### src/rtl/dispense_sequencer.sv
// Beverage dispense sequencer: steps syrup, water and CO2 valves in order,
// each phase timed by an external countdown timer through a four-phase
// start/end handshake. Cancel or cup removal aborts the dispense.
module dispense_sequencer #(
  parameter logic [31:0] P_T_SYRUP = 32'd50,
  parameter logic [31:0] P_T_WATER = 32'd200,
  parameter logic [31:0] P_T_GAS   = 32'd100
) (
  input  logic        i_clk,
  input  logic        i_rst_n,
  input  logic        i_request,
  input  logic        i_cup_present,
  input  logic        i_cancel,
  input  logic        i_timer_end,
  output logic        o_timer_start,
  output logic [31:0] o_timer_value,
  output logic        o_valve_syrup,
  output logic        o_valve_water,
  output logic        o_valve_gas,
  output logic        o_busy,
  output logic        o_done,
  output logic        o_abort
);

  typedef enum logic [1:0] {
    S_IDLE    = 2'd0,
    S_RUN     = 2'd1,
    S_RELEASE = 2'd2,
    S_ABORT   = 2'd3
  } state_t;

  localparam logic [1:0] PH_SYRUP = 2'd0;
  localparam logic [1:0] PH_WATER = 2'd1;
  localparam logic [1:0] PH_GAS   = 2'd2;

  state_t     state;
  logic [1:0] phase;
  logic [2:0] valves;   // {gas, water, syrup}, at most one bit set
  logic       abort_req;
  logic       start_ok;

  assign abort_req = i_cancel | ~i_cup_present;
  // A new dispense also waits for the timer to have dropped end, so the
  // handshake is never restarted while the timer still reports completion.
  assign start_ok  = i_request & i_cup_present & ~i_cancel & ~i_timer_end;

  assign o_valve_syrup = valves[0];
  assign o_valve_water = valves[1];
  assign o_valve_gas   = valves[2];

  function automatic logic [31:0] phase_time(input logic [1:0] ph);
    case (ph)
      PH_SYRUP: phase_time = P_T_SYRUP;
      PH_WATER: phase_time = P_T_WATER;
      default:  phase_time = P_T_GAS;
    endcase
  endfunction

  function automatic logic [2:0] phase_valve(input logic [1:0] ph);
    case (ph)
      PH_SYRUP: phase_valve = 3'b001;
      PH_WATER: phase_valve = 3'b010;
      default:  phase_valve = 3'b100;
    endcase
  endfunction

  // State transitions with outputs registered from the state being entered.
  always_ff @(posedge i_clk or negedge i_rst_n) begin
    if (!i_rst_n) begin
      state         <= S_IDLE;
      phase         <= PH_SYRUP;
      valves        <= 3'b000;
      o_timer_start <= 1'b0;
      o_timer_value <= 32'd0;
      o_busy        <= 1'b0;
      o_done        <= 1'b0;
      o_abort       <= 1'b0;
    end else begin
      // Defaults describe RELEASE/ABORT/IDLE: everything off, busy unchanged.
      o_done        <= 1'b0;
      o_abort       <= 1'b0;
      o_timer_start <= 1'b0;
      o_timer_value <= 32'd0;
      valves        <= 3'b000;
      o_busy        <= (state != S_IDLE);
      case (state)
        S_IDLE: begin
          if (start_ok) begin
            state         <= S_RUN;
            phase         <= PH_SYRUP;
            o_timer_start <= 1'b1;
            o_timer_value <= P_T_SYRUP;
            valves        <= phase_valve(PH_SYRUP);
            o_busy        <= 1'b1;
          end
        end
        S_RUN: begin
          if (abort_req) begin
            state   <= S_ABORT;
            o_abort <= 1'b1;
          end else if (i_timer_end) begin
            state <= S_RELEASE;
          end else begin
            o_timer_start <= 1'b1;
            o_timer_value <= phase_time(phase);
            valves        <= phase_valve(phase);
          end
        end
        S_RELEASE: begin
          if (abort_req) begin
            state   <= S_ABORT;
            o_abort <= 1'b1;
          end else if (!i_timer_end) begin
            if (phase == PH_GAS) begin
              state  <= S_IDLE;
              phase  <= PH_SYRUP;
              o_done <= 1'b1;
              o_busy <= 1'b0;
            end else begin
              state         <= S_RUN;
              phase         <= phase + 2'd1;
              o_timer_start <= 1'b1;
              o_timer_value <= phase_time(phase + 2'd1);
              valves        <= phase_valve(phase + 2'd1);
            end
          end
        end
        default: begin
          if (!i_timer_end) begin
            state  <= S_IDLE;
            phase  <= PH_SYRUP;
            o_busy <= 1'b0;
          end
        end
      endcase
    end
  end

endmodule

### config.mk
export PLATFORM = ihp-sg13g2
export DESIGN_NAME = dispense_sequencer
export DESIGN_NICKNAME = d
export VERILOG_FILES = /design/src/rtl/dispense_sequencer.sv
export SDC_FILE = /design/constraint.sdc
export NUM_CORES = 1
export LEC_CHECK = 0
export ABC_AREA = 1
export BUFFER_PORTS_ARGS = -buffer_cell sg13g2_buf_2
export CAP_MARGIN = 30
export CORE_AREA = 20 20 83 86
export DETAILED_ROUTE_END_ITERATION = 7
export DIE_AREA = 0 0 103 106
export GPL_TIMING_DRIVEN = 0
export MAX_ROUTING_LAYER = Metal4
export PLACE_DENSITY = 0.74
export SLEW_MARGIN = 15
export SYNTH_ARGS = -nofsm -noshare
export SYNTH_HDL_FRONTEND = slang
export SYNTH_SLANG_ARGS = --single-unit
### constraint.sdc
create_clock -name i_clk -period 1.2 [get_ports i_clk]
set_input_delay 0.24 -clock i_clk [delete_from_list [all_inputs] [get_ports i_clk]]
set_output_delay 0.24 -clock i_clk [all_outputs]
set_load 0.01 [all_outputs]
### ihp-sg13g2_excerpts/config.mk
# From ihp-sg13g2/config.mk (excerpt)
# A value set with ?= is a default, which the design's own settings replace.
export DONT_USE_CELLS += \
sg13g2_lgcp_1 \
sg13g2_sighold \
sg13g2_slgcp_1 \
sg13g2_dfrbp_2
export IO_PLACER_V ?= Metal2
export IO_PLACER_H ?= Metal3
export MIN_ROUTING_LAYER    ?= Metal2
export MAX_ROUTING_LAYER    ?= Metal5
### ihp-sg13g2_excerpts/tech.lef
# From ihp-sg13g2/lef/sg13g2_tech.lef (excerpt)
LAYER Metal2
  TYPE ROUTING ;
  DIRECTION VERTICAL ;
  PITCH 0.48 ;
  WIDTH 0.20 ;
END Metal2
LAYER Metal3
  TYPE ROUTING ;
  DIRECTION HORIZONTAL ;
  PITCH 0.42 ;
  WIDTH 0.20 ;
END Metal3
LAYER Metal4
  TYPE ROUTING ;
  DIRECTION VERTICAL ;
  PITCH 0.48 ;
  WIDTH 0.20 ;
END Metal4
LAYER Metal5
  TYPE ROUTING ;
  DIRECTION HORIZONTAL ;
  PITCH 0.42 ;
  WIDTH 0.20 ;
END Metal5
# From ihp-sg13g2/lef/sg13g2_stdcell.lef (excerpt)
SITE CoreSite
  CLASS CORE ;
  SIZE 0.48 BY 3.78 ;
END CoreSite
### ihp-sg13g2_excerpts/setRC.tcl
# From ihp-sg13g2/setRC.tcl (excerpt)
# Resistance in kohm and capacitance in pF, per um of wire. Final timing uses extracted values instead.
set_layer_rc -layer Metal2 -resistance 2.53519E-03 -capacitance 1.69121E-04
set_layer_rc -layer Metal3 -resistance 1.54329E-03 -capacitance 1.82832E-04
set_layer_rc -layer Metal4 -resistance 6.31424E-04 -capacitance 1.66454E-04
set_layer_rc -layer Metal5 -resistance 6.84051E-04 -capacitance 8.57431E-05
set_wire_rc -signal -resistance 2.07259E-03 -capacitance 1.73072E-04
set_wire_rc -clock -resistance 2.48603E-03 -capacitance 1.44812E-04
### ihp-sg13g2_excerpts/cells.lib
/* An excerpt, not the whole library; the values are those that the flow read. Cells: for some kinds
   of gate, the type with the most total area after synthesis of the first run. Some cells of the
   worst setup path after layout of the first run are included. Delay tables are given for some arcs
   of that path. The other tables are samples, cut to their first index points. Other cells,
   attributes and tables are omitted. */
/* ihp-sg13g2/lib/sg13g2_stdcell_typ_1p20V_25C.lib */
library (sg13g2_stdcell_typ_1p20V_25C) {
  delay_model : table_lookup;
  capacitive_load_unit (1,pf);
  leakage_power_unit : "1pW";
  time_unit : "1ns";
  voltage_unit : "1V";
  nom_temperature : 25;
  nom_voltage : 1.2;
  operating_conditions (sg13g2_stdcell_typ_1p20V_25C) {
    process : 1;
    temperature : 25;
    voltage : 1.2;
  }
  power_lut_template (POWER_7x7ds1) {
    variable_1 : input_transition_time;
    variable_2 : total_output_net_capacitance;
  }
  lu_table_template (TIMING_DELAY_7x7ds1) {
    variable_1 : input_net_transition;
    variable_2 : total_output_net_capacitance;
  }
  power_lut_template (passive_POWER_7x1ds1) {
    variable_1 : input_transition_time;
  }
  cell (sg13g2_buf_1) {
    area : 7.2576;
    cell_leakage_power : 110.317;
    pin (X) {
      direction : "output";
      function : "A";
      internal_power () {
        related_pin : "A";
        rise_power (POWER_7x7ds1) {
          index_1 ("0.0186, 0.0966, 0.174");
          index_2 ("0.001, 0.0234, 0.039");
          values ( \
            "0.00571442, 0.00612442, 0.00611389", \
            "0.00544305, 0.00577911, 0.00585591", \
            "0.00548104, 0.00572757, 0.00573619" \
          );
        }
      }
    }
    pin (A) {
      direction : "input";
      capacitance : 0.00226339;
    }
  }
  cell (sg13g2_dfrbpq_1) {
    area : 48.9888;
    cell_leakage_power : 510.516;
    pin (Q) {
      direction : "output";
      function : "IQ";
      timing () {
        related_pin : "CLK";
        timing_sense : non_unate;
        timing_type : rising_edge;
        cell_rise (TIMING_DELAY_7x7ds1) {
          index_1 ("0.0186, 0.0966, 0.174, 0.3294, 0.6408, 1.263, 2.5074");
          index_2 ("0.001, 0.0234, 0.039, 0.0648, 0.108, 0.18, 0.3");
          values ( \
            "0.156312, 0.221556, 0.264872, 0.336742, 0.456284, 0.655461, 0.98727", \
            "0.193883, 0.259702, 0.303134, 0.374646, 0.494267, 0.693571, 1.02603", \
            "0.219552, 0.28525, 0.328671, 0.400172, 0.519756, 0.718981, 1.05283", \
            "0.258003, 0.323679, 0.367198, 0.438686, 0.558207, 0.75734, 1.0894", \
            "0.313349, 0.378983, 0.422406, 0.494019, 0.613563, 0.812697, 1.14462", \
            "0.389671, 0.455303, 0.498808, 0.570266, 0.689911, 0.889149, 1.22102", \
            "0.492522, 0.55849, 0.601935, 0.673454, 0.793027, 0.992345, 1.32417" \
          );
        }
      }
    }
    pin (CLK) {
      direction : "input";
      capacitance : 0.00276968;
      internal_power () {
        rise_power (passive_POWER_7x1ds1) {
          index_1 ("0.0186, 0.0966");
          values ( \
            "0.0110468, 0.0106605" \
          );
        }
      }
    }
    pin (D) {
      direction : "input";
      capacitance : 0.00141962;
    }
    pin (RESET_B) {
      direction : "input";
      capacitance : 0.00508666;
    }
    ff (IQ,IQN) {
      clear : "RESET_B'";
      clocked_on : "CLK";
      next_state : "D";
    }
  }
  cell (sg13g2_nand2_1) {
    area : 7.2576;
    cell_leakage_power : 81.2456;
    pin (Y) {
      direction : "output";
      function : "!(A*B)";
    }
    pin (A) {
      direction : "input";
      capacitance : 0.00288593;
    }
    pin (B) {
      direction : "input";
      capacitance : 0.00297812;
    }
  }
  cell (sg13g2_nor2_1) {
    area : 7.2576;
    cell_leakage_power : 82.9235;
    pin (Y) {
      direction : "output";
      function : "!(A+B)";
    }
    pin (A) {
      direction : "input";
      capacitance : 0.00304068;
    }
    pin (B) {
      direction : "input";
      capacitance : 0.00291906;
    }
  }
  cell (sg13g2_nor3_1) {
    area : 9.072;
    pin (Y) {
      direction : "output";
      function : "!(A+B+C)";
      timing () {
        related_pin : "C";
        timing_sense : negative_unate;
        timing_type : combinational;
        cell_rise (TIMING_DELAY_7x7ds1) {
          index_1 ("0.0186, 0.0966, 0.174, 0.3294, 0.6408, 1.263, 2.5074");
          index_2 ("0.001, 0.0234, 0.039, 0.0648, 0.108, 0.18, 0.3");
          values ( \
            "0.05497, 0.255903, 0.392517, 0.618077, 0.995398, 1.62475, 2.67217", \
            "0.079928, 0.28532, 0.42247, 0.648649, 1.02742, 1.6559, 2.70405", \
            "0.0963977, 0.315647, 0.452484, 0.678887, 1.0568, 1.68655, 2.73439", \
            "0.11943, 0.375461, 0.516709, 0.74326, 1.12112, 1.75048, 2.79877", \
            "0.152682, 0.473243, 0.633798, 0.873176, 1.25466, 1.88333, 2.93113", \
            "0.200094, 0.611651, 0.809913, 1.09075, 1.50509, 2.14683, 3.19143", \
            "0.268871, 0.802406, 1.05985, 1.41127, 1.91209, 2.6306, 3.7215" \
          );
        }
      }
    }
    pin (A) {
      direction : "input";
      capacitance : 0.00301098;
    }
    pin (B) {
      direction : "input";
      capacitance : 0.00302226;
    }
    pin (C) {
      direction : "input";
      capacitance : 0.00289876;
    }
  }
}
== After elaboration in Yosys (flattened, before gate mapping) ==
Index checks and enable logic that the tools add are counted.
W data, S select, Z words.
Word-level totals
  bits in registers: 43
  input bits: 6
  output and inout port bits: 39
  logic and storage cells: 86
Cells by class
  add/subtract/negate cells: 1
  equal/unequal tests: 12
  muxes and demuxes: 50
  bitwise logic cells: 8
  reductions and logical operators: 7
Operators with widths (number)
  $mux W8: 5
  $pmux W8 S2: 2
  $pmux W8 S3: 1
  $mux W2: 10
  $mux W1: 19
  $mux W3: 5
  $pmux W2 S3: 2
  $pmux W3 S2: 2
  $pmux W3 S3: 1
  $eq A2 B1 Y1 const B: 3
  $logic_not A2 Y1: 3
  $mux W6: 1
  $ne A2 B2 Y1 const B: 3
  $ne A3 B3 Y1 const B: 2
  $pmux W1 S3: 2
  $reduce_and A5 Y1: 1
  $eq A2 B2 Y1 const B: 2
  $ne A4 B1 Y1 const B: 1
  $not A1 Y1: 4
  $reduce_and A4 Y1: 1
  $and A1 B1 Y1: 3
  $add A2 B1 Y2 const B: 1
  $ne A2 B1 Y1 const B: 1
  $reduce_bool A2 Y1: 1
  2 further kinds: 2

== Depth between registers and ports, before layout ==
Gate-level depths: netlist of the first run.
  word-level depth: 7
  mapped depth: 8
  depth with buffers taken out: 8

== Least setup slack after synthesis of the first run ==
Ideal clock, no wire load.
  path type: in2reg
  from: input i_cancel
  to: register phase[1]
  library setup time: 119 ps
  arrival: 657 ps
  required time: 1081 ps
  setup slack: 424 ps
  cell stages on the path: 6
  path buffers: 0
  cells stage by stage: nor3_2 > nand2_1 > nand2_1 > nand2_1 > nand2_1 > nand2_1
Between the ends
  longest elaborated chain between the ends: 5
  elaborated cells between the ends (all ways): 7
  those cells by class: eq/ne: 2; bitwise: 4; reduce/logical: 1
RTL lines
  from (decl): line 13  | input logic i_cancel,
  $not A1 Y1: line 45  | assign start_ok = i_request & i_cup_present & ~i_cancel & ~i_timer_end;
  $and A1 B1 Y1 (2 in a row): line 45
  $ne A2 B2 Y1 (no source line)
  $reduce_and A5 Y1 (no source line) (*)
  to (signal assigned): line 121  | phase <= phase + 2'd1;
  to (decl): line 37  | logic [1:0] phase;
Every way passes the cells marked *; elsewhere a longest branch is shown, timed or not.
A chain may end at the register's enable or synchronous reset.

== Worst setup path after layout of the first run ==
  from: register state[0]
  to: register phase[1]
Between the ends
  longest elaborated chain between the ends: 3
  elaborated cells between the ends (all ways): 10
  those cells by class: eq/ne: 6; mux: 1; bitwise: 1; reduce/logical: 2
RTL lines
  from (decl): line 36  | state_t state;
  from (signal assigned): line 70  | state <= S_IDLE;
  from (signal assigned): line 89  | state <= S_RUN;
  from (signal assigned): line 99  | state <= S_ABORT;
  $eq A2 B2 Y1, or another cell as far along: line 86  | case (state)
  $ne A2 B2 Y1 (no source line), or another cell as far along
  $reduce_and A5 Y1 (no source line)
Parallel ways exist; a longest one is shown, timed or not.

== Use of the excerpt's cells after synthesis of the first run ==
Instances and area
  dfrbpq_1: number 13, area 636.9 um^2
  buf_1: number 30, area 217.7 um^2
  nand2_1: number 22, area 159.7 um^2
  nor2_1: number 13, area 94.3 um^2
  nor3_1: number 2, area 18.1 um^2
  types not in the excerpt (12): number 37, area 313.9 um^2
  all cells: number 117, area 1440.6 um^2

== Slew, load and delay along the final worst setup path of the first run ==
Extracted parasitics: loads include the wires, and delays are computed at the effective capacitance, not at the whole load.
Launch
  path type: reg2reg
  clock arrival at the launching flip-flop: 0.1748 ns
Arc by arc
  dfrbpq_1: arc CLK to Q, transitions rise to rise, wire delay to the input 0.0000 ns, slew at the input 0.0735 ns, fanout 5, output load 0.0253 pF, arc delay 0.2535 ns
  inv_1: arc A to Y, transitions rise to fall, wire delay to the input 0.0005 ns, slew at the input 0.1087 ns, fanout 2, output load 0.0158 pF, arc delay 0.0953 ns
  nand2_2: arc A to Y, transitions fall to rise, wire delay to the input 0.0002 ns, slew at the input 0.0732 ns, fanout 7, output load 0.0432 pF, arc delay 0.1094 ns
  nor2_1: arc A to Y, transitions rise to fall, wire delay to the input 0.0004 ns, slew at the input 0.1073 ns, fanout 1, output load 0.0057 pF, arc delay 0.0691 ns
  nor3_1: arc C to Y, transitions fall to rise, wire delay to the input 0.0000 ns, slew at the input 0.0438 ns, fanout 2, output load 0.0076 pF, arc delay 0.1230 ns
  nand2_1: arc A to Y, transitions rise to fall, wire delay to the input 0.0001 ns, slew at the input 0.1314 ns, fanout 2, output load 0.0075 pF, arc delay 0.0942 ns
  nand2_1: arc A to Y, transitions fall to rise, wire delay to the input 0.0001 ns, slew at the input 0.0705 ns, fanout 1, output load 0.0035 pF, arc delay 0.0453 ns
  nand2_1: arc A to Y, transitions rise to fall, wire delay to the input 0.0000 ns, slew at the input 0.0394 ns, fanout 1, output load 0.0020 pF, arc delay 0.0408 ns
End of the path
  arrival: 1.0067 ns
  required time: 1.2657 ns
  setup slack: 0.2590 ns

==> results of run 1 <==
cell usage in the layout, fill, tap and decap left out:
master and n:
nand3b_1 1, inv_1 12, inv_4 1, a21oi_1 2, dfrbpq_1 13, buf_1 32, inv_2 2, nor3_2 2
o21ai_1 4, nand2_2 2, nor2b_1 1, nand2_1 22, nand2b_1 2, nor2_1 13, nand3_1 8, buf_2 22
tielo 25, nor3_1 2
flip-flops by register name (all words and copies together), names as in the netlist:
register / count
o_timer_value: 3
phase: 2
state: 2
valves: 2
o_abort: 1
o_busy: 1
o_done: 1
o_timer_start: 1
metrics by stage:
stage / worst slack [ns] / cell area [µm²] / hold WS [ns]
CTS: 0.274 / 1830 / 0.323
finish: 0.259 / 1830 / 0.322
global placement: 0.245 / 1790 / 0.323
global route: 0.183 / 1830 / 0.329
floorplan: 0.424 / 1610 / 0.297
detailed placement: 0.215 / 1800 / 0.324
final timing paths:
path	slack, ns	endpoint	cells after the start
min in group asynchronous	0.40	o_timer_value[6]	2
max in group asynchronous	0.69	o_timer_value[2]	2
min	0.32	o_done	4
max reg2reg	0.26	phase[1]	7
min reg2reg	0.34	phase[0]	2
max	0.26	phase[1]	7
cell families after synthesis:
group	after synthesis	synth area share
AND/OR/NAND/NOR	53	0.305
buffers and inverters	44	0.210
flip-flops	13	0.442
AO/OA/AOI/OAI	6	0.0378
other	1	0.00504
per-layer routing:
layer / wire length, µm / share of wire / GRT usage
Metal2: 1450 / 0.46 / 0.0998
Metal3: 1700 / 0.53 / 0.0760
Metal4: 31 / 0.0097 / 0
Metal5: 0 / 0 / -
worst register-to-register path, stage by stage (launching register included):
cell      delay (ns)
dfrbpq_1        0.25
inv_1           0.10
nand2_2         0.11
nor2_1          0.07
nor3_1          0.12
nand2_1         0.09
nand2_1         0.05
nand2_1         0.04
power groups by stage:
| stage | Sequential, mW | Combinational, mW | Clock [mW] |
|---|---|---|---|
| floorplan | 0.764 | 0.272 | 0 |
| global placement | 0.759 | 0.382 | 0 |
| detailed placement | 0.764 | 0.406 | 0 |
| CTS | 0.751 | 0.408 | 0.144 |
| global route | 0.754 | 0.471 | 0.161 |
| finish | 0.751 | 0.415 | 0.139 |
final cells by class:
type,count,area (µm²)
inverter,14,85.3
fill,239,1940
timing repair buffer,21,187
clock inverter,1,5.44
sequential,13,637
clock buffer,3,27.2
multi-input combinational,59,494
buffer,30,218
tie,25,181
==> impl_metrics.env, run 1 <==
export IMPL_p_sw_frac=0.296
export IMPL_crit_path_start="state[0]"
export IMPL_start_util=0.382
export IMPL_tap_cells=0
export IMPL_first_iter_violations=63
export IMPL_htreeDepth=1
export IMPL_io_pins=45
export IMPL_power_leakage_nw=127
export IMPL_min_from="i_cancel"
export IMPL_synth_distinct_cells=17
export IMPL_dpl_hpwl_um=2710
export IMPL_ys_ff_latch=13
export IMPL_clk_latency_ns=0.17
export IMPL_fin_skew_ns=0.00525
export IMPL_yosys_cell_count_top_type="buf_1"
export IMPL_critPathCaptureType="register"
export IMPL_synthTopCellsByArea="dfrbpq_1 44%, buf_1 15%, nand2_1 11%"
export IMPL_fmax_ghz=1.06
export IMPL_finalSetupTns_ns=0
export IMPL_portBuffers=19
export IMPL_gr_total_overflow=0
export IMPL_fin_crit_ns=0.941
export IMPL_cellPowerDensity_mw_per_mm2=711
export IMPL_drt_pass1_iterations=4
export IMPL_clkSinkCount=13
export IMPL_clk_pin_slew_ns=0.07
export IMPL_grt_pass1_wl_um=5050
export IMPL_drc=0
export IMPL_finalNonFillerCells=166
export IMPL_fin_util=0.486
export IMPL_synthTopCellsByCount="30 x buf_1, 22 x nand2_1, 13 x dfrbpq_1, 13 x nor2_1, 11 x inv_1"
export IMPL_dp_cells=162
export IMPL_max_cap_violations=0
export IMPL_crit_required_ns=1.27
export IMPL_die_x_um=103
export IMPL_synth_top_area_frac=0.442
export IMPL_path_cells="inv_1, nand2_2, nor2_1, nor3_1, nand2_1, nand2_1, nand2_1"
export IMPL_syn_area_per_cell_um2=12.3
export IMPL_cts_buffers=3
export IMPL_fin_nets=173
export IMPL_cpPeakStageDelay_ns=0.25
export IMPL_grt_pass1_vias=803
export IMPL_synth_top_area_cell="dfrbpq_1"
export IMPL_drv_fanout=0
export IMPL_finalSetupViolations=0
export IMPL_combPwrFrac=0.318
export IMPL_power_switching_uw=386
export IMPL_path_buf_inv=1
export IMPL_drive_gt1_frac=0.175
export IMPL_syn2layout_area_growth_pct=27.3
export IMPL_core_area_mm2=0.00377
export IMPL_wire_per_inst_um=19.2
export IMPL_internal_power_uw=918
export IMPL_status="finished clean"
export IMPL_pwr_share_seq=0.576
export IMPL_detail_route_antenna_nets=0
export IMPL_critPathSlowestCell="dfrbpq_1"
export IMPL_die_area_mm2=0.0109
export IMPL_p_total_mw=1.30
export IMPL_peakVddDrop_uv=2640
export IMPL_synthesis_area_mm2=0.00144
export IMPL_crit_family="simple AND/OR/NAND/NOR gates"
export IMPL_grt_usage=0.0606
export IMPL_cts_repair_resized=0
export IMPL_path_max_fanout=7
export IMPL_tritoncts="built"
export IMPL_worst_pin_slew_ns=0.225
export IMPL_slew_headroom=0.910
export IMPL_hold_viol=0
export IMPL_via_per_inst=4.56
export IMPL_vias=757
export IMPL_ys_seq_area_frac=0.442
export IMPL_die_h_um=106
export IMPL_synth_warnings=1
export IMPL_drv_slew=0
export IMPL_hp_class="input pin to register"
export IMPL_clock_path_buffers=2
export IMPL_grt_max_degree=9
export IMPL_path_common_cell="nand2_1"
export IMPL_pwr_share_clk=0.106
export IMPL_routed_wl_um=3190
export IMPL_synth_top_flop_cell="dfrbpq_1"
export IMPL_min_period_over_period=0.784
export IMPL_crit_type="register to register"
export IMPL_cts_hold_buf=0
export IMPL_syn_inst=117
export IMPL_antenna_found_initial=0
export IMPL_cp_start_kind="register"
export IMPL_num_rows=16
export IMPL_antennaDiodeCount=0
export IMPL_cts_setup_buffers=0
export IMPL_rsz0062_at_grt="false"
export IMPL_cts_root_buffer="buf_2"
export IMPL_timing_rr_start="state[0]"
export IMPL_arrival_ns=1.01
export IMPL_place_congestion=0.682
No activity file was read; power rests on OpenSTA's default activity.
==> run 2, diff against run 1 <==
--- a/config.mk
+++ b/config.mk
@@ -5,7 +5,7 @@
 export SDC_FILE = /design/constraint.sdc
 export NUM_CORES = 1
 export LEC_CHECK = 0
-export ABC_AREA = 1
+export ABC_AREA = 0
 export BUFFER_PORTS_ARGS = -buffer_cell sg13g2_buf_2
 export CAP_MARGIN = 30
 export CORE_AREA = 20 20 83 86
@@ -13,7 +13,7 @@
 export DIE_AREA = 0 0 103 106
 export GPL_TIMING_DRIVEN = 0
 export MAX_ROUTING_LAYER = Metal4
-export PLACE_DENSITY = 0.74
+export PLACE_DENSITY = 0.75
 export SLEW_MARGIN = 15
 export SYNTH_ARGS = -nofsm -noshare
 export SYNTH_HDL_FRONTEND = slang
==> constraint.sdc (replaced) <==
create_clock -name i_clk -period 0.9 [get_ports i_clk]
set_input_delay 0.18 -clock i_clk [delete_from_list [all_inputs] [get_ports i_clk]]
set_output_delay 0.18 -clock i_clk [all_outputs]
set_load 0.01 [all_outputs]
==> run 2 against run 1 <==
Against the previous run: cell count is 6.6% lower; clock skew is 0.00088 ns lower; sequential power is 32% higher; via count is 2.4% lower; worst setup slack worse by 0.19 ns; non-clock buffer count is 6 higher; clock-buffer cell count stayed put.
==> impl_metrics.env, run 2 <==
export IMPL_core_area_mm2=0.00377
export IMPL_die_x_um=103
export IMPL_path_max_fanout=8
export IMPL_min_period_over_period=0.928
export IMPL_synth_top_area_frac=0.431
export IMPL_ys_seq_area_frac=0.431
export IMPL_grt_usage=0.0617
export IMPL_cp_start_kind="register"
export IMPL_final_common_cell="buf_1"
export IMPL_fin_util=0.520
export IMPL_hold_viol=0
export IMPL_synth_warnings=1
export IMPL_syn_area_per_cell_um2=14.5
export IMPL_fillers=224
export IMPL_hp_class="input pin to register"
export IMPL_gr_total_overflow=0
export IMPL_io_pins=45
export IMPL_worst_pin_slew_ns=0.223
export IMPL_cts_buffers=3
export IMPL_tritoncts="built"
export IMPL_clock_path_buffers=2
export IMPL_drc=0
export IMPL_wire_per_inst_um=21.0
export IMPL_drive_gt1_frac=0.245
export IMPL_fmax_ghz=1.20
export IMPL_peakVddDrop_uv=6480
export IMPL_place_ws_ns=-0.0592
export IMPL_final_seq_area_um2=640
export IMPL_clkSinkCount=13
export IMPL_placed_area_mm2=0.00187
export IMPL_finalSetupViolations=0
export IMPL_critPathCaptureType="register"
export IMPL_via_per_inst=4.77
export IMPL_cellPowerDensity_mw_per_mm2=1010
export IMPL_ys_ff_latch=13
export IMPL_slew_headroom=0.911
export IMPL_drt_pass1_iterations=4
export IMPL_grt_pass1_wl_um=5220
export IMPL_syn2layout_area_growth_pct=32.6
export IMPL_arrival_ns=0.88
export IMPL_detail_route_antenna_nets=0
export IMPL_first_iter_violations=54
export IMPL_p_total_mw=1.97
export IMPL_dpl_hpwl_um=2780
export IMPL_fin_skew_ns=0.00437
export IMPL_largest_reg_flops=3
export IMPL_grt_pass1_vias=808
export IMPL_synth_top_flop_cell="dfrbpq_1"
export IMPL_die_h_um=106
export IMPL_fin_nets=162
export IMPL_most_common_layout_cells="34 x buf_1, 25 x tielo, 22 x buf_2"
export IMPL_synth_distinct_cells=26
export IMPL_clk_latency_ns=0.17
export IMPL_num_rows=16
export IMPL_syn_inst=102
export IMPL_routed_wl_um=3250
export IMPL_power_leakage_nw=123
export IMPL_fin_crit_ns=0.836
export IMPL_cts_setup_buffers=0
export IMPL_die_area_mm2=0.0109
export IMPL_synth_top_area_cell="dfrbpq_1"
export IMPL_crit_required_ns=0.95
export IMPL_clk_pin_slew_ns=0.07
export IMPL_vias=739
export IMPL_final_area_mm2=0.00196
export IMPL_drv_fanout=0
export IMPL_synthesis_area_mm2=0.00148
export IMPL_status="finished clean"
export IMPL_cts_root_buffer="buf_2"
export IMPL_crit_type="register to register"
export IMPL_portBuffers=19
export IMPL_yosys_cell_count_top_type="buf_1"
export IMPL_hold_slack_ns=0.226
export IMPL_place_congestion=0.699
export IMPL_tap_cells=0
export IMPL_start_util=0.392
export IMPL_worst_slack_ns=0.0645
export IMPL_antennaDiodeCount=0
export IMPL_htreeDepth=1
export IMPL_drv_slew=0
export IMPL_rsz0062_at_grt="true"
export IMPL_antenna_found_initial=0
export IMPL_multi_input_comb_area_um2=541
export IMPL_grt_max_degree=9
export IMPL_synthTopCellsByArea="dfrbpq_1 43%, buf_1 15%, a21oi_1 3.7%"
export IMPL_synthTopCellsByCount="30 x buf_1, 13 x dfrbpq_1, 6 x a21oi_1, 6 x nor2_1, 6 x o21ai_1"
export IMPL_top_register="o_timer_value"
export IMPL_max_cap_violations=0
==> run 2: area by class of cell <==
class | instances | share of cell area
clock inverter | 1 | 0.00278
clock buffer | 3 | 0.0139
multi-input combinational | 51 | 0.276
inverter | 5 | 0.0157
timing repair buffer | 25 | 0.138
tie | 25 | 0.0925
buffer | 32 | 0.135
sequential | 13 | 0.327
==> run 2: critical path, stage by stage (launching register included) <==
cell and delay (ns):
dfrbpq_2 0.21, buf_8 0.08, buf_16 0.07, inv_2 0.04, a221oi_1 0.20, o21ai_1 0.11
==> run 2: cells by family (layout without fill, tap and decap cells) <==
logic type      after synthesis  in the layout  share of synthesized area
compound gates               16             16                      0.108
buf+inv                      37             66                      0.199
flops                        13             13                      0.431
mux                           1              1                     0.0123
other cells                   1             25                    0.00491
simple gates                 34             34                      0.245
==> run 2: per-stage QoR <==
stage / setup TNS (ns) / std cells
after floorplan: 0 / 126
after global placement: 0 / 145
after detailed placement: -0.200 / 151
after CTS: 0 / 155
after global routing: -0.00823 / 155
final: 0 / 155
==> run 2: layer usage <==
metal	vias to the layer above	wire length [µm]	global-route usage
Metal1	402	-	-
Metal2	325	1530	0.105
Metal3	12	1670	0.0747
Metal4	0	50	0
Metal5	-	0	-
==> run 2: report_power, final <==
part	internal, mW	switching (mW)
Sequential	0.941	0.0518
Clock	0.0701	0.107
Combinational	0.436	0.367
Total	1.45	0.526
==> run 2: path summary, 6_finish.rpt <==
| path | start | endpoint | slack (ns) | cells past startpoint |
|---|---|---|---|---|
| hold reg to reg | phase[1] | o_done | 0.36 | 2 |
| setup reg to reg | state[1] | phase[1] | 0.06 | 5 |
| hold / removal | i_timer_end | phase[0] | 0.23 | 4 |
| max in group asynchronous | i_rst_n | o_timer_value[2] | 0.44 | 2 |
| setup / recovery | state[1] | phase[1] | 0.06 | 5 |
| min in group asynchronous | i_rst_n | valves[1] | 0.35 | 2 |
==> run 2: what timing repair did <==
action,in CTS,in global routing
endpoints found under the hold margin,0,0
pin swaps,1,5
setup endpoints to repair,7,6
resized for setup,5,5
hold buffers,0,0
==> run 3, diff against run 2 <==
--- a/config.mk
+++ b/config.mk
@@ -14,6 +14,7 @@
 export GPL_TIMING_DRIVEN = 0
 export MAX_ROUTING_LAYER = Metal4
 export PLACE_DENSITY = 0.75
+export REMOVE_ABC_BUFFERS = 1
 export SLEW_MARGIN = 15
 export SYNTH_ARGS = -nofsm -noshare
 export SYNTH_HDL_FRONTEND = slang
==> run 3 against run 2 <==
Against the previous run: first-iteration DRC count down 41%; die area unchanged; core utilization down 8.1 points; non-clock buffer count down 32; highest routed layer unchanged; register-to-register slack better by 0.02 ns.
==> impl_metrics.env, run 3 (same netlist as run 2, synthesis figures left out) <==
export IMPL_status="finished clean"
export IMPL_cts_root_buffer="buf_2"
export IMPL_finalSetupTns_ns=0
export IMPL_routed_wl_um=2920
export IMPL_path_max_fanout=8
export IMPL_max_cap_violations=0
export IMPL_io_pins=45
export IMPL_die_x_um=103
export IMPL_drc=0
export IMPL_clk_pin_slew_ns=0.06
export IMPL_fin_skew_ns=0.00131
export IMPL_grt_pass1_vias=687
export IMPL_start_util=0.392
export IMPL_fin_crit_ns=0.815
export IMPL_hp_class="input pin to register"
export IMPL_tritoncts="built"
export IMPL_path_cells="buf_1, and3_1, o21ai_1, a21oi_1"
export IMPL_core_area_mm2=0.00377
export IMPL_path_buf_inv=1
export IMPL_place_congestion=0.759
export IMPL_crit_required_ns=0.94
export IMPL_syn2layout_area_growth_pct=11.9
export IMPL_clkSinkCount=13
export IMPL_die_h_um=106
export IMPL_detail_route_antenna_nets=0
export IMPL_fmax_ghz=1.23
export IMPL_largest_reg_flops=3
export IMPL_cellPowerDensity_mw_per_mm2=1060
export IMPL_arrival_ns=0.86
export IMPL_top_register="o_timer_value"
export IMPL_clock_path_buffers=2
export IMPL_drt_pass1_iterations=4
export IMPL_tap_cells=0
export IMPL_pwr_share_clk=0.100
export IMPL_crit_type="register to register"
export IMPL_cp_start_kind="register"
export IMPL_most_common_layout_cells="25 x tielo, 22 x buf_2, 11 x dfrbpq_1"
export IMPL_drv_slew=0
export IMPL_cts_setup_buffers=0
export IMPL_cts_buffers=3
export IMPL_hold_slack_ns=0.219
export IMPL_first_iter_violations=32
export IMPL_finalSetupViolations=0
export IMPL_die_area_mm2=0.0109
export IMPL_crit_family="flip-flops"
export IMPL_grt_pass1_wl_um=4440
export IMPL_cpPeakStageDelay_ns=0.20
export IMPL_slew_headroom=0.917
export IMPL_gr_total_overflow=0
export IMPL_critPathSlowestCell="dfrbpq_1"
export IMPL_pwr_share_seq=0.569
export IMPL_power_leakage_nw=140
export IMPL_via_per_inst=5.12
export IMPL_drv_fanout=0
export IMPL_antenna_found_initial=0
export IMPL_antennaDiodeCount=0
export IMPL_critPathCaptureType="register"
export IMPL_internal_power_mw=1.28
export IMPL_grt_max_degree=9
export IMPL_htreeDepth=1
export IMPL_vias=630
export IMPL_worst_slack_ns=0.0846
export IMPL_combPwrFrac=0.331
export IMPL_num_rows=16
export IMPL_clk_latency_ns=0.17
export IMPL_p_sw_frac=0.275
export IMPL_dpl_hpwl_um=2440
export IMPL_worst_pin_slew_ns=0.208
export IMPL_min_period_over_period=0.906
export IMPL_hold_viol=0
export IMPL_fin_nets=130
export IMPL_final_common_cell="tielo"
export IMPL_drive_gt1_frac=0.285
export IMPL_power_switching_uw=484
export IMPL_place_ws_ns=0.00889
export IMPL_wire_per_inst_um=23.7
export IMPL_p_total_mw=1.76
export IMPL_rsz0062_at_grt="false"
export IMPL_grt_usage=0.0539
export IMPL_peakVddDrop_uv=3570
export IMPL_portBuffers=19
==> run 3: cell types whose count changed in the layout (fill, tap and decap cells not counted) <==
cell,delta
buf_1,-30
buf_8,-3
buf_4,+2
buf_16,-1
inv_1,+1
inv_2,-1
==> run 3: metrics by stage <==
step	utilization	instance area, µm²	cells
floorplan	-	1390	94
global placement	0.413	1560	113
detailed placement	0.425	1600	119
CTS	0.435	1640	123
global route	0.438	1650	123
finish	0.438	1650	123
==> run 3: path summary, 6_finish.rpt <==
| check | cells after the start | from | slack [ns] | endpoint |
|---|---|---|---|---|
| setup / recovery | 4 | phase[1] | 0.08 | valves[0] |
| hold / removal | 4 | i_timer_end | 0.22 | phase[0] |
| setup reg to reg | 4 | phase[1] | 0.08 | valves[0] |
| hold reg to reg | 2 | state[1] | 0.34 | o_done |
| max in group asynchronous | 2 | i_rst_n | 0.47 | o_timer_value[2] |
| min in group asynchronous | 2 | i_rst_n | 0.34 | valves[1] |
==> run 3: tightest hold or removal path, delay by kind of cell <==
family	cells	cell delay, ns
buffers and inverters	1	0.06
and+or+nand+nor	2	0.07
AOI/OAI and AO/OA	1	0.04
==> run 3: power by group through the flow <==
stage / sequential [mW] / clock, mW / combinational [mW]
2_1_floorplan: 1.04 / 0 / 0.324
3_3_place_gp: 1.05 / 0 / 0.454
3_5_place_dp: 1.00 / 0 / 0.543
4_1_cts: 0.988 / 0.183 / 0.554
5_1_grt: 1.01 / 0.214 / 0.641
6_report: 1.00 / 0.176 / 0.583
==> run 3: routing by layer <==
metal,wire length [µm],global-route usage,vias up,share of wire
Metal5,0,-,-,0
Metal4,43,0,0,0.015
Metal3,1690,0.0744,9,0.58
Metal2,1180,0.0791,285,0.40
Metal1,-,-,336,-
==> run 3: layout make-up <==
type	count	area, µm²
clock buffers	3	27.2
clock inverters	1	5.44
fillers	230	2120
inverters	5	29.0
multi-input cells	51	541
flip-flops and latches	13	640
tie cells	25	181
repair buffers	25	230
==> run 3: timing repair <==
item                                    4_1_cts  5_1_grt
hold buffers                                  0        0
gates resized for setup                       2        4
pin swaps                                     0        1
endpoints found under the setup margin        3        3
